--- src/rtl/mem_access_stage_pkg.sv ---
// ============================================================================
// Module : mem_access_stage_pkg
// Brief  : Opcodes, FSM state type and lane/extend helpers for the MEM stage.
// Rev    : 1.0 - initial release
// ============================================================================
`default_nettype none

package mem_access_stage_pkg;

  localparam logic [5:0] OP_LB  = 6'h20;
  localparam logic [5:0] OP_LH  = 6'h21;
  localparam logic [5:0] OP_LW  = 6'h23;
  localparam logic [5:0] OP_LBU = 6'h24;
  localparam logic [5:0] OP_LHU = 6'h25;
  localparam logic [5:0] OP_SB  = 6'h28;
  localparam logic [5:0] OP_SH  = 6'h29;
  localparam logic [5:0] OP_SW  = 6'h2B;

  localparam logic [31:0] DEADBEEF_WORD = 32'hDEADBEEF;

  typedef enum logic [1:0] {
    ST_IDLE = 2'd0,
    ST_REQ  = 2'd1,
    ST_WAIT = 2'd2,
    ST_RESP = 2'd3
  } state_e;

  function automatic logic is_load(input logic [5:0] op);
    return op inside {OP_LB, OP_LH, OP_LW, OP_LBU, OP_LHU};
  endfunction

  function automatic logic is_store(input logic [5:0] op);
    return op inside {OP_SB, OP_SH, OP_SW};
  endfunction

  function automatic logic [3:0] lane_be(input logic [5:0] op, input logic [1:0] a);
    logic [3:0] be;
    case (op)
      OP_LB, OP_LBU, OP_SB: be = 4'b0001 << a;
      OP_LH, OP_LHU, OP_SH: be = a[1] ? 4'b1100 : 4'b0011;
      OP_LW, OP_SW:         be = 4'b1111;
      default:              be = 4'b0000;
    endcase
    return be;
  endfunction

  function automatic logic [31:0] load_extend(input logic [5:0] op, input logic [1:0] a,
                                              input logic [31:0] rdata);
    logic [7:0]  b;
    logic [15:0] h;
    logic [31:0] v;
    b = rdata[{a, 3'b000} +: 8];
    h = a[1] ? rdata[31:16] : rdata[15:0];
    case (op)
      OP_LB:   v = {{24{b[7]}}, b};
      OP_LBU:  v = {24'h0, b};
      OP_LH:   v = {{16{h[15]}}, h};
      OP_LHU:  v = {16'h0, h};
      default: v = rdata;
    endcase
    return v;
  endfunction

  function automatic logic misaligned(input logic [5:0] op, input logic [1:0] a);
    logic m;
    case (op)
      OP_LH, OP_LHU, OP_SH: m = a[0];
      OP_LW, OP_SW:         m = |a;
      default:              m = 1'b0;
    endcase
    return m;
  endfunction

endpackage

`default_nettype wire

--- src/rtl/mem_lane_align.sv ---
// ============================================================================
// Module : mem_lane_align
// Brief  : Combinational byte-enable, store replication and load extension.
// Rev    : 1.0 - initial release
// ============================================================================
`default_nettype none

module mem_lane_align
  import mem_access_stage_pkg::*;
(
  input  logic [5:0]  op_i,
  input  logic [1:0]  addr_lo_i,
  input  logic [31:0] rt_i,
  input  logic [31:0] rdata_i,
  output logic [3:0]  be_o,
  output logic [31:0] wdata_o,
  output logic [31:0] load_o
);

  always_comb begin
    be_o   = lane_be(op_i, addr_lo_i);
    load_o = load_extend(op_i, addr_lo_i, rdata_i);
    case (op_i)
      OP_SB:   wdata_o = {4{rt_i[7:0]}};
      OP_SH:   wdata_o = {2{rt_i[15:0]}};
      default: wdata_o = rt_i;
    endcase
  end

endmodule

`default_nettype wire

--- src/rtl/mem_access_stage.sv ---
// ============================================================================
// Module : mem_access_stage
// Brief  : MEM pipeline stage; variable-latency data-memory port with timeout.
//          Optional MEM_ALIGN_CHECK_EN aborts misaligned accesses before request.
// Rev    : 1.0 - initial release
// ============================================================================
`default_nettype none

module mem_access_stage
  import mem_access_stage_pkg::*;
#(
  parameter int TIMEOUT_CYC = 64
) (
  input  logic        CLK,
  input  logic        RST,
  input  logic        in_valid,
  output logic        in_ready,
  input  logic [31:0] Ins,
  input  logic [31:0] Result,
  input  logic [31:0] Rdata2,
  output logic        dmem_req,
  output logic        dmem_we,
  output logic [3:0]  dmem_be,
  output logic [31:0] dmem_addr,
  output logic [31:0] dmem_wdata,
  input  logic        dmem_gnt,
  input  logic        dmem_rvalid,
  input  logic [31:0] dmem_rdata,
  output logic        out_valid,
  input  logic        out_ready,
  output logic [31:0] Wdata,
  output logic        mem_err
);

  localparam int CNT_W = (TIMEOUT_CYC > 1) ? $clog2(TIMEOUT_CYC) : 1;

  state_e            state_q, state_d;
  logic [5:0]        op_q, op_d;
  logic [31:0]       result_q, result_d;
  logic [31:0]       rt_q, rt_d;
  logic [31:0]       wdata_q, wdata_d;
  logic              err_q, err_d;
  logic [CNT_W-1:0]  cnt_q, cnt_d;

  logic [5:0]        w_in_op;
  logic              w_misalign;
  logic [3:0]        w_be;
  logic [31:0]       w_load;
  logic              w_unused_ins;

  assign w_in_op      = Ins[31:26];
  assign w_unused_ins = ^Ins[25:0];

`ifdef MEM_ALIGN_CHECK_EN
  assign w_misalign = misaligned(w_in_op, Result[1:0]);
`else
  assign w_misalign = 1'b0;
`endif

  mem_lane_align u_lane (
    .op_i      (op_q),
    .addr_lo_i (result_q[1:0]),
    .rt_i      (rt_q),
    .rdata_i   (dmem_rdata),
    .be_o      (w_be),
    .wdata_o   (dmem_wdata),
    .load_o    (w_load)
  );

  always_comb begin
    state_d  = state_q;
    op_d     = op_q;
    result_d = result_q;
    rt_d     = rt_q;
    wdata_d  = wdata_q;
    err_d    = err_q;
    cnt_d    = cnt_q;
    case (state_q)
      ST_IDLE: begin
        if (in_valid) begin
          op_d     = w_in_op;
          result_d = Result;
          rt_d     = Rdata2;
          err_d    = 1'b0;
          if (!(is_load(w_in_op) || is_store(w_in_op))) begin
            wdata_d = Result;
            state_d = ST_RESP;
          end else if (w_misalign) begin
            wdata_d = Result;
            err_d   = 1'b1;
            state_d = ST_RESP;
          end else begin
            state_d = ST_REQ;
          end
        end
      end
      ST_REQ: begin
        if (dmem_gnt) begin
          if (is_store(op_q)) begin
            wdata_d = result_q;
            state_d = ST_RESP;
          end else begin
            cnt_d   = '0;
            state_d = ST_WAIT;
          end
        end
      end
      ST_WAIT: begin
        if (dmem_rvalid) begin
          wdata_d = w_load;
          state_d = ST_RESP;
        end else if (cnt_q == CNT_W'(TIMEOUT_CYC - 1)) begin
          wdata_d = DEADBEEF_WORD;
          err_d   = 1'b1;
          state_d = ST_RESP;
        end else begin
          cnt_d = cnt_q + 1'b1;
        end
      end
      default: begin
        // RESP returns to IDLE without accepting in the same cycle
        if (out_ready) state_d = ST_IDLE;
      end
    endcase
  end

  always_ff @(posedge CLK or negedge RST) begin
    if (!RST) begin
      state_q  <= ST_IDLE;
      op_q     <= '0;
      result_q <= '0;
      rt_q     <= '0;
      wdata_q  <= '0;
      err_q    <= 1'b0;
      cnt_q    <= '0;
    end else begin
      state_q  <= state_d;
      op_q     <= op_d;
      result_q <= result_d;
      rt_q     <= rt_d;
      wdata_q  <= wdata_d;
      err_q    <= err_d;
      cnt_q    <= cnt_d;
    end
  end

  assign in_ready  = (state_q == ST_IDLE);
  assign dmem_req  = (state_q == ST_REQ);
  assign dmem_we   = dmem_req && is_store(op_q);
  assign dmem_be   = dmem_req ? w_be : 4'b0000;
  assign dmem_addr = {result_q[31:2], 2'b00};
  assign out_valid = (state_q == ST_RESP);
  assign Wdata     = wdata_q;
  assign mem_err   = err_q;

endmodule

`default_nettype wire

--- config.mk ---
export PLATFORM = asap7
export DESIGN_NAME = mem_access_stage
export DESIGN_NICKNAME = d
export VERILOG_FILES = /design/src/rtl/mem_access_stage_pkg.sv /design/src/rtl/mem_lane_align.sv /design/src/rtl/mem_access_stage.sv
export SDC_FILE = /design/constraint.sdc
export NUM_CORES = 1
export LEC_CHECK = 0
export BUFFER_PORTS_ARGS = -buffer_cell BUFx2_ASAP7_75t_R
export CORE_MARGIN = 1
export CORE_UTILIZATION = 40
export CORNER = BC
export CTS_CLUSTER_SIZE = 20
export DETAILED_ROUTE_END_ITERATION = 8
export SLEW_MARGIN = 20
export SYNTH_ARGS = -nofsm -noshare
export SYNTH_HDL_FRONTEND = slang
export SYNTH_SLANG_ARGS = --single-unit
--- constraint.sdc ---
# times in ps, capacitances in fF
create_clock -name CLK -period 250 [get_ports CLK]
set_input_delay 37.5 -clock CLK [delete_from_list [all_inputs] [get_ports CLK]]
set_output_delay 37.5 -clock CLK [all_outputs]
set_load 0.5 [all_outputs]
==> results of run 1 <==
==> power groups by stage <==
| stage | sequential [uW] | clock, uW | combinational (uW) |
|---|---|---|---|
| 2_1_floorplan | 1330 | 0 | 2360 |
| 3_3_place_gp | 1360 | 0 | 2890 |
| 3_5_place_dp | 1360 | 0 | 2910 |
| 4_1_cts | 1320 | 415 | 3010 |
| 5_1_grt | 1340 | 432 | 3170 |
| 6_report | 1320 | 411 | 3030 |
==> routing by layer <==
layer | GRT usage, % | up-vias
M1 | - | 3509
M3 | 19.87 | 595
M6 | 0 | 0
M4 | 3.878 | 139
M7 | 0 | -
M2 | 24.08 | 5196
M5 | 3.552 | 4
==> cells by family (layout without fill, tap and decap cells) <==
kind of cell,count (synthesis),after routing
AO/OA/AOI/OAI,316,316
AND/OR/NAND/NOR,250,251
other,2,113
flip-flops,111,111
buffers and inverters,218,410
==> stage by stage <==
stage               util, %  hold WS (ps)  worst slack [ps]
finish                49.25         7.019            -14.23
detailed placement    47.29         38.59             20.33
floorplan                 -         20.60             16.09
global placement      47.29         38.59             21.23
global route          49.25         2.687            -22.13
CTS                   49.05        0.3691            -14.56
==> placed cells by master (no fill, tap or decap), types with 11 or more instances in the layout <==
master / synthesis / layout
AND2x2: 93 / 92
AND4x1: 26 / 25
AO21x1: 128 / 128
AO31x2: 27 / 27
AOI21x1: 16 / 16
AOI22x1: 35 / 35
BUFx2: 98 / 207
BUFx3: 8 / 65
BUFx6f: 4 / 13
DFFASRHQNx1: 111 / 111
INVx1: 106 / 104
NAND2x1: 62 / 61
NOR2x1: 26 / 26
OA211x2: 19 / 19
OA21x2: 35 / 35
OA31x2: 11 / 11
OAI21x1: 18 / 18
OR2x2: 17 / 16
TIEHIx1: 1 / 111
==> Yosys cell counts, types with 16 or more instances <==
cell	count	area (um2)
NOR2x1	26	2.274
AND4x1	26	2.654
DFFASRHQNx1	111	42.08
BUFx2	98	7.144
NAND2x1	62	5.424
AND2x2	93	8.136
AOI22x1	35	5.103
OA211x2	19	2.216
AO31x2	27	6.299
OAI21x1	18	2.100
INVx1	106	4.636
OA21x2	35	3.572
OR2x2	17	1.487
AO21x1	128	11.20
AOI21x1	16	1.866
==> worst min-delay path: stages <==
cell	delay (ps)
BUFx2	10
BUFx2	12
AO21x1	14
==> registers in the layout (all words and copies together) (netlist names) <==
| name | flops |
|---|---|
| state_q | 2 |
| rt_q | 32 |
| result_q | 32 |
| Wdata | 32 |
| cnt_q | 6 |
| mem_err | 1 |
| op_q | 6 |
==> layout make-up <==
class | count | area share, %
Multi-Input combinational cell | 567 | 43.72
Tap cell | 126 | 2.570
Sequential cell | 111 | 29.43
Clock inverter | 3 | 0.3264
Tie cell | 113 | 3.457
Clock buffer | 13 | 1.173
Timing Repair Buffer | 286 | 15.94
Inverter | 108 | 3.376
==> path summary, 6_finish.rpt <==
kind                                   to  startpoint  slack (ps)  depth (start not counted)
max                        dmem_wdata[15]     op_q[5]         -14                          6
min                              rt_q[22]  Rdata2[22]           7                          3
max in group asynchronous     result_q[2]         RST         162                          4
min reg2reg                      Wdata[9]    Wdata[9]          39                          1
max reg2reg                      Wdata[6]     op_q[5]          10                          8
min in group asynchronous    result_q[19]         RST          12                          3
==> repair_timing <==
action,4_1_cts,5_1_grt
setup buffers,11,2
hold buffers,19,1
pin swaps,4,10
gates cloned,0,1
resized for setup,32,11
setup endpoints to repair,29,29
endpoints found under the hold margin,29,1
==> results.cfg, run 1 <==
[outcome]
status = complete, but fails checks
violations = setup timing

[pwr]
p_clk_share_pct = 8.6
seqPwrFrac_pct = 27.7
power.density_nw_per_um2 = 33360
power_uw = 4769
swShare_pct = 41.09
switchingPower_uw = 1959
p_int_uw = 2809
vdd.ir_drop.worst_uv = 9125
pwr-share-comb_pct = 63.6
p_leak_uw = 0.07335

[yosys]
synth_top_flop_cell = DFFASRHQNx1
post_synth_and_or_nand_nor_area_fraction_pct = 19.53
ys_seq_elements = 111
synth_warnings = 1
syn_inst = 897
ys_types = 39
synth-seq-area-share_pct = 35.82
async_flop_share_pct = 100.0
syn_area_um2 = 117.5
avgSynthCellArea_um2 = 0.1310
synth_comb_area_leader = compound AO/OA/AOI/OAI gates
synth_xor_area_share_pct = 0
yosys.area_share.adder_pct = 0
synth_compound_area_share_pct = 33.35

[timing]
clock.fmax_mhz = 3785
period_minus_slack_ps = 264.2
slew_viol_final = 0
slew_headroom_pct = 65.96
finalSetupViolCount = 28
worst_pin_slew_ps = 108.9
hold_violations = 0
setup_slack_ps = -14.23
tns_ps = -221.9
rsz0062_at_grt = yes
skew_ps = 4.922
fin_crit_sh_pct = 105.7

[placement]
io_buffers = 210
gp_congestion = 0.5747
placed_area_um2 = 137.3
placedCellCount = 1277
dpl.hpwl_um = 2448

[global_routing]
grt_usage_pct = 10.44
grt_overflow_total = 0
grt_pass1_wl_um = 4739
grt_pass1_vias = 8667
grt_start_max_net_pins = 36

[die]
rows = 63
ios = 239
die_x_um = 19.14
floorplan.die_area_um2 = 366.3
coreArea_um2 = 290.3
floorplan.initialDensity_pct = 40.48
die_y_um = 19.14

[setup_path]
crit_chain = BUFx3 > OR5x1 > OR2x6 > NAND2x1 > OA21x2 > BUFx3
end_kind = output port
startpoint_type = register
cpMaxStageDelayCell = DFFASRHQNx1
cp_slowest_stage_delay_ps = 46
path_class = register to output port
critPathArrivalTime_ps = 227
critPathBufInv = 2
worstPathRequired_ps = 213
timing.critical_path.mode_cell = BUFx3
cp_top_family = simple AND/OR/NAND/NOR gates
crit_fanout = 16

[route]
route.m3.wl_um = 1467
avgViaCountPerCell = 7.116
wirelength_um = 3204
dr_wl_m4_um = 334
drt_iter0_drc = 95
ant_nets = 0
via_count = 9443
drt-pass1-iter-count = 4
drc = 0
wl_m2_um = 1248
wire_per_inst_um = 2.414

[final_layout]
post-route-cell-area_um2 = 143.0
multi_input_area_um2 = 62.50
fin_cells = 1327
diodes = 0
finalNetCount = 1330
fill_cells = 1624
layout-drive-gt1-share_pct = 43.46
area_growth_syn_to_layout_pct = 21.68
regArea_um2 = 42.08

[clocking]
cts_buffers = 9
clkSinkCount = 111
clock-root-buffer = BUFx4
htreeDepth = 3
cts.clk_slew.worst_paths_ps = 24
cts_buffer_depth = 2
tritoncts = done
clock_latency_ps = 54

[job]
drv_cap = 0

[hold_path]
hp-class = input pin to register
Note: power is estimated with default switching activity, not from simulation.
==> run 2: changes to the inputs <==
--- a/config.mk
+++ b/config.mk
@@ -6,7 +6,7 @@
 export NUM_CORES = 1
 export LEC_CHECK = 0
 export BUFFER_PORTS_ARGS = -buffer_cell BUFx2_ASAP7_75t_R
-export CORE_MARGIN = 1
+export CORE_MARGIN = 1.5
 export CORE_UTILIZATION = 40
 export CORNER = BC
 export CTS_CLUSTER_SIZE = 20
==> results.cfg, run 2 (same netlist as run 1, synthesis figures left out) <==
[clocking]
clock-root-buffer = BUFx4
clkSinkCount = 111
cts_buffers = 9
tritoncts = done
htreeDepth = 3
clock_latency_ps = 51
cts_buffer_depth = 2
cts.clk_slew.worst_paths_ps = 27

[final_layout]
area_growth_syn_to_layout_pct = 20.20
most-common-layout-cells = BUFx2, AO21x1, DFFASRHQNx1, TIEHIx1, INVx1
final_common_cell = BUFx2
finalNetCount = 1320
layout-drive-gt1-share_pct = 43.19
diodes = 0
post-route-cell-area_um2 = 141.2

[global_routing]
grt_start_max_net_pins = 57
grt_overflow_total = 0
grt_pass1_vias = 8373
grt_usage_pct = 9.577
grt_pass1_wl_um = 4871

[timing]
setup_slack_ps = -13.29
slew_viol_final = 0
period_minus_slack_ps = 263.3
holdWs_ps = 5.249
worst_pin_slew_ps = 96.13
rsz0062_at_grt = yes
slew_headroom_pct = 69.96
skew_ps = 3.339
hold_violations = 0
tns_ps = -265.8
fin_crit_sh_pct = 105.3
finalSetupViolCount = 28
clock.fmax_mhz = 3798

[placement]
gp_congestion = 0.5946
dpl.hpwl_um = 2523
placed_area_um2 = 136.6
io_buffers = 210

[die]
die_y_um = 20.14
floorplan.initialDensity_pct = 40.35
coreArea_um2 = 291.2
ios = 239
floorplan.die_area_um2 = 405.5
rows = 63
die_x_um = 20.14

[setup_path]
path_class = register to output port
worstPathRequired_ps = 213
startpoint_type = register
critPathArrivalTime_ps = 226
crit_fanout = 8
end_kind = output port

[job]
drv_cap = 0

[route]
via_count = 9483
wire_per_inst_um = 2.505
avgViaCountPerCell = 7.206
wirelength_um = 3296
drc = 0
ant_nets = 0
drt_iter0_drc = 161
drt-pass1-iter-count = 4

[outcome]
status = complete, but fails checks
violations = setup timing

[hold_path]
hp-class = input pin to register

[pwr]
p_leak_uw = 0.07176
vdd.ir_drop.worst_uv = 8993
power.density_nw_per_um2 = 33160
-- run 2: where the power goes --
part | total (uW) | internal [uW] | switching [uW] | leakage (uW)
clock | 375 | 147 | 228 | 0.00128
sequential | 1320 | 1120 | 203 | 0.0128
combinational | 2990 | 1470 | 1520 | 0.0576
-- run 2: worst max-delay path, stage by stage (launching register included) --
cell,delay (ps)
DFFASRHQNx1,46
INVx1,9
OR5x2,48
OR2x6,27
NAND2x1,11
OA21x2,18
BUFx3,12
-- run 2: per-layer routing --
layer,global-route usage [%],up-vias,wire length [um]
M1,-,3489,-
M2,21.68,5213,1217
M3,18.15,642,1502
M4,3.923,135,404
M5,3.368,2,171
M6,0,2,0
M7,0,-,0
-- run 2: path summary, 6_finish.rpt --
path                       startpoint             end  slack (ps)  depth (start not counted)
max reg2reg                state_q[0]       Wdata[22]          17                          7
max in group asynchronous         RST        rt_q[12]         178                          3
min reg2reg                 Wdata[13]       Wdata[13]          39                          1
min in group asynchronous         RST        cnt_q[2]           7                          2
min                        Rdata2[29]        rt_q[29]           5                          3
max                           op_q[4]  dmem_wdata[10]         -13                          6
-- run 2: area by class of cell --
class | count | area, um2
clock buffers | 13 | 1.473
clock inverters | 2 | 0.1750
fillers | 1667 | 150.0
inverters | 108 | 4.811
multi-input cells | 567 | 62.53
flip-flops and latches | 111 | 42.08
well taps | 126 | 3.674
tie cells | 113 | 4.943
repair buffers | 276 | 21.53
-- run 2: timing repair --
item	CTS	global route
gates resized for setup	24	3
hold buffers	17	1
gates cloned	2	0
setup buffers	10	0
hold endpoints to repair	34	1
pin swaps	4	1
endpoints found under the setup margin	28	29
-- run 2: metrics by stage --
| step | std cells | total power [uW] | setup slack (ps) | utilization [%] |
|---|---|---|---|---|
| floorplan | 1008 | 3687 | 16.09 | - |
| finish | 1316 | 4683 | -13.29 | 48.50 |
| global route | 1316 | 4862 | -21.61 | 48.50 |
| global placement | 1271 | 4234 | 22.44 | 46.92 |
| detailed placement | 1271 | 4251 | 20.53 | 46.92 |
| CTS | 1315 | 4683 | -14.02 | 48.43 |
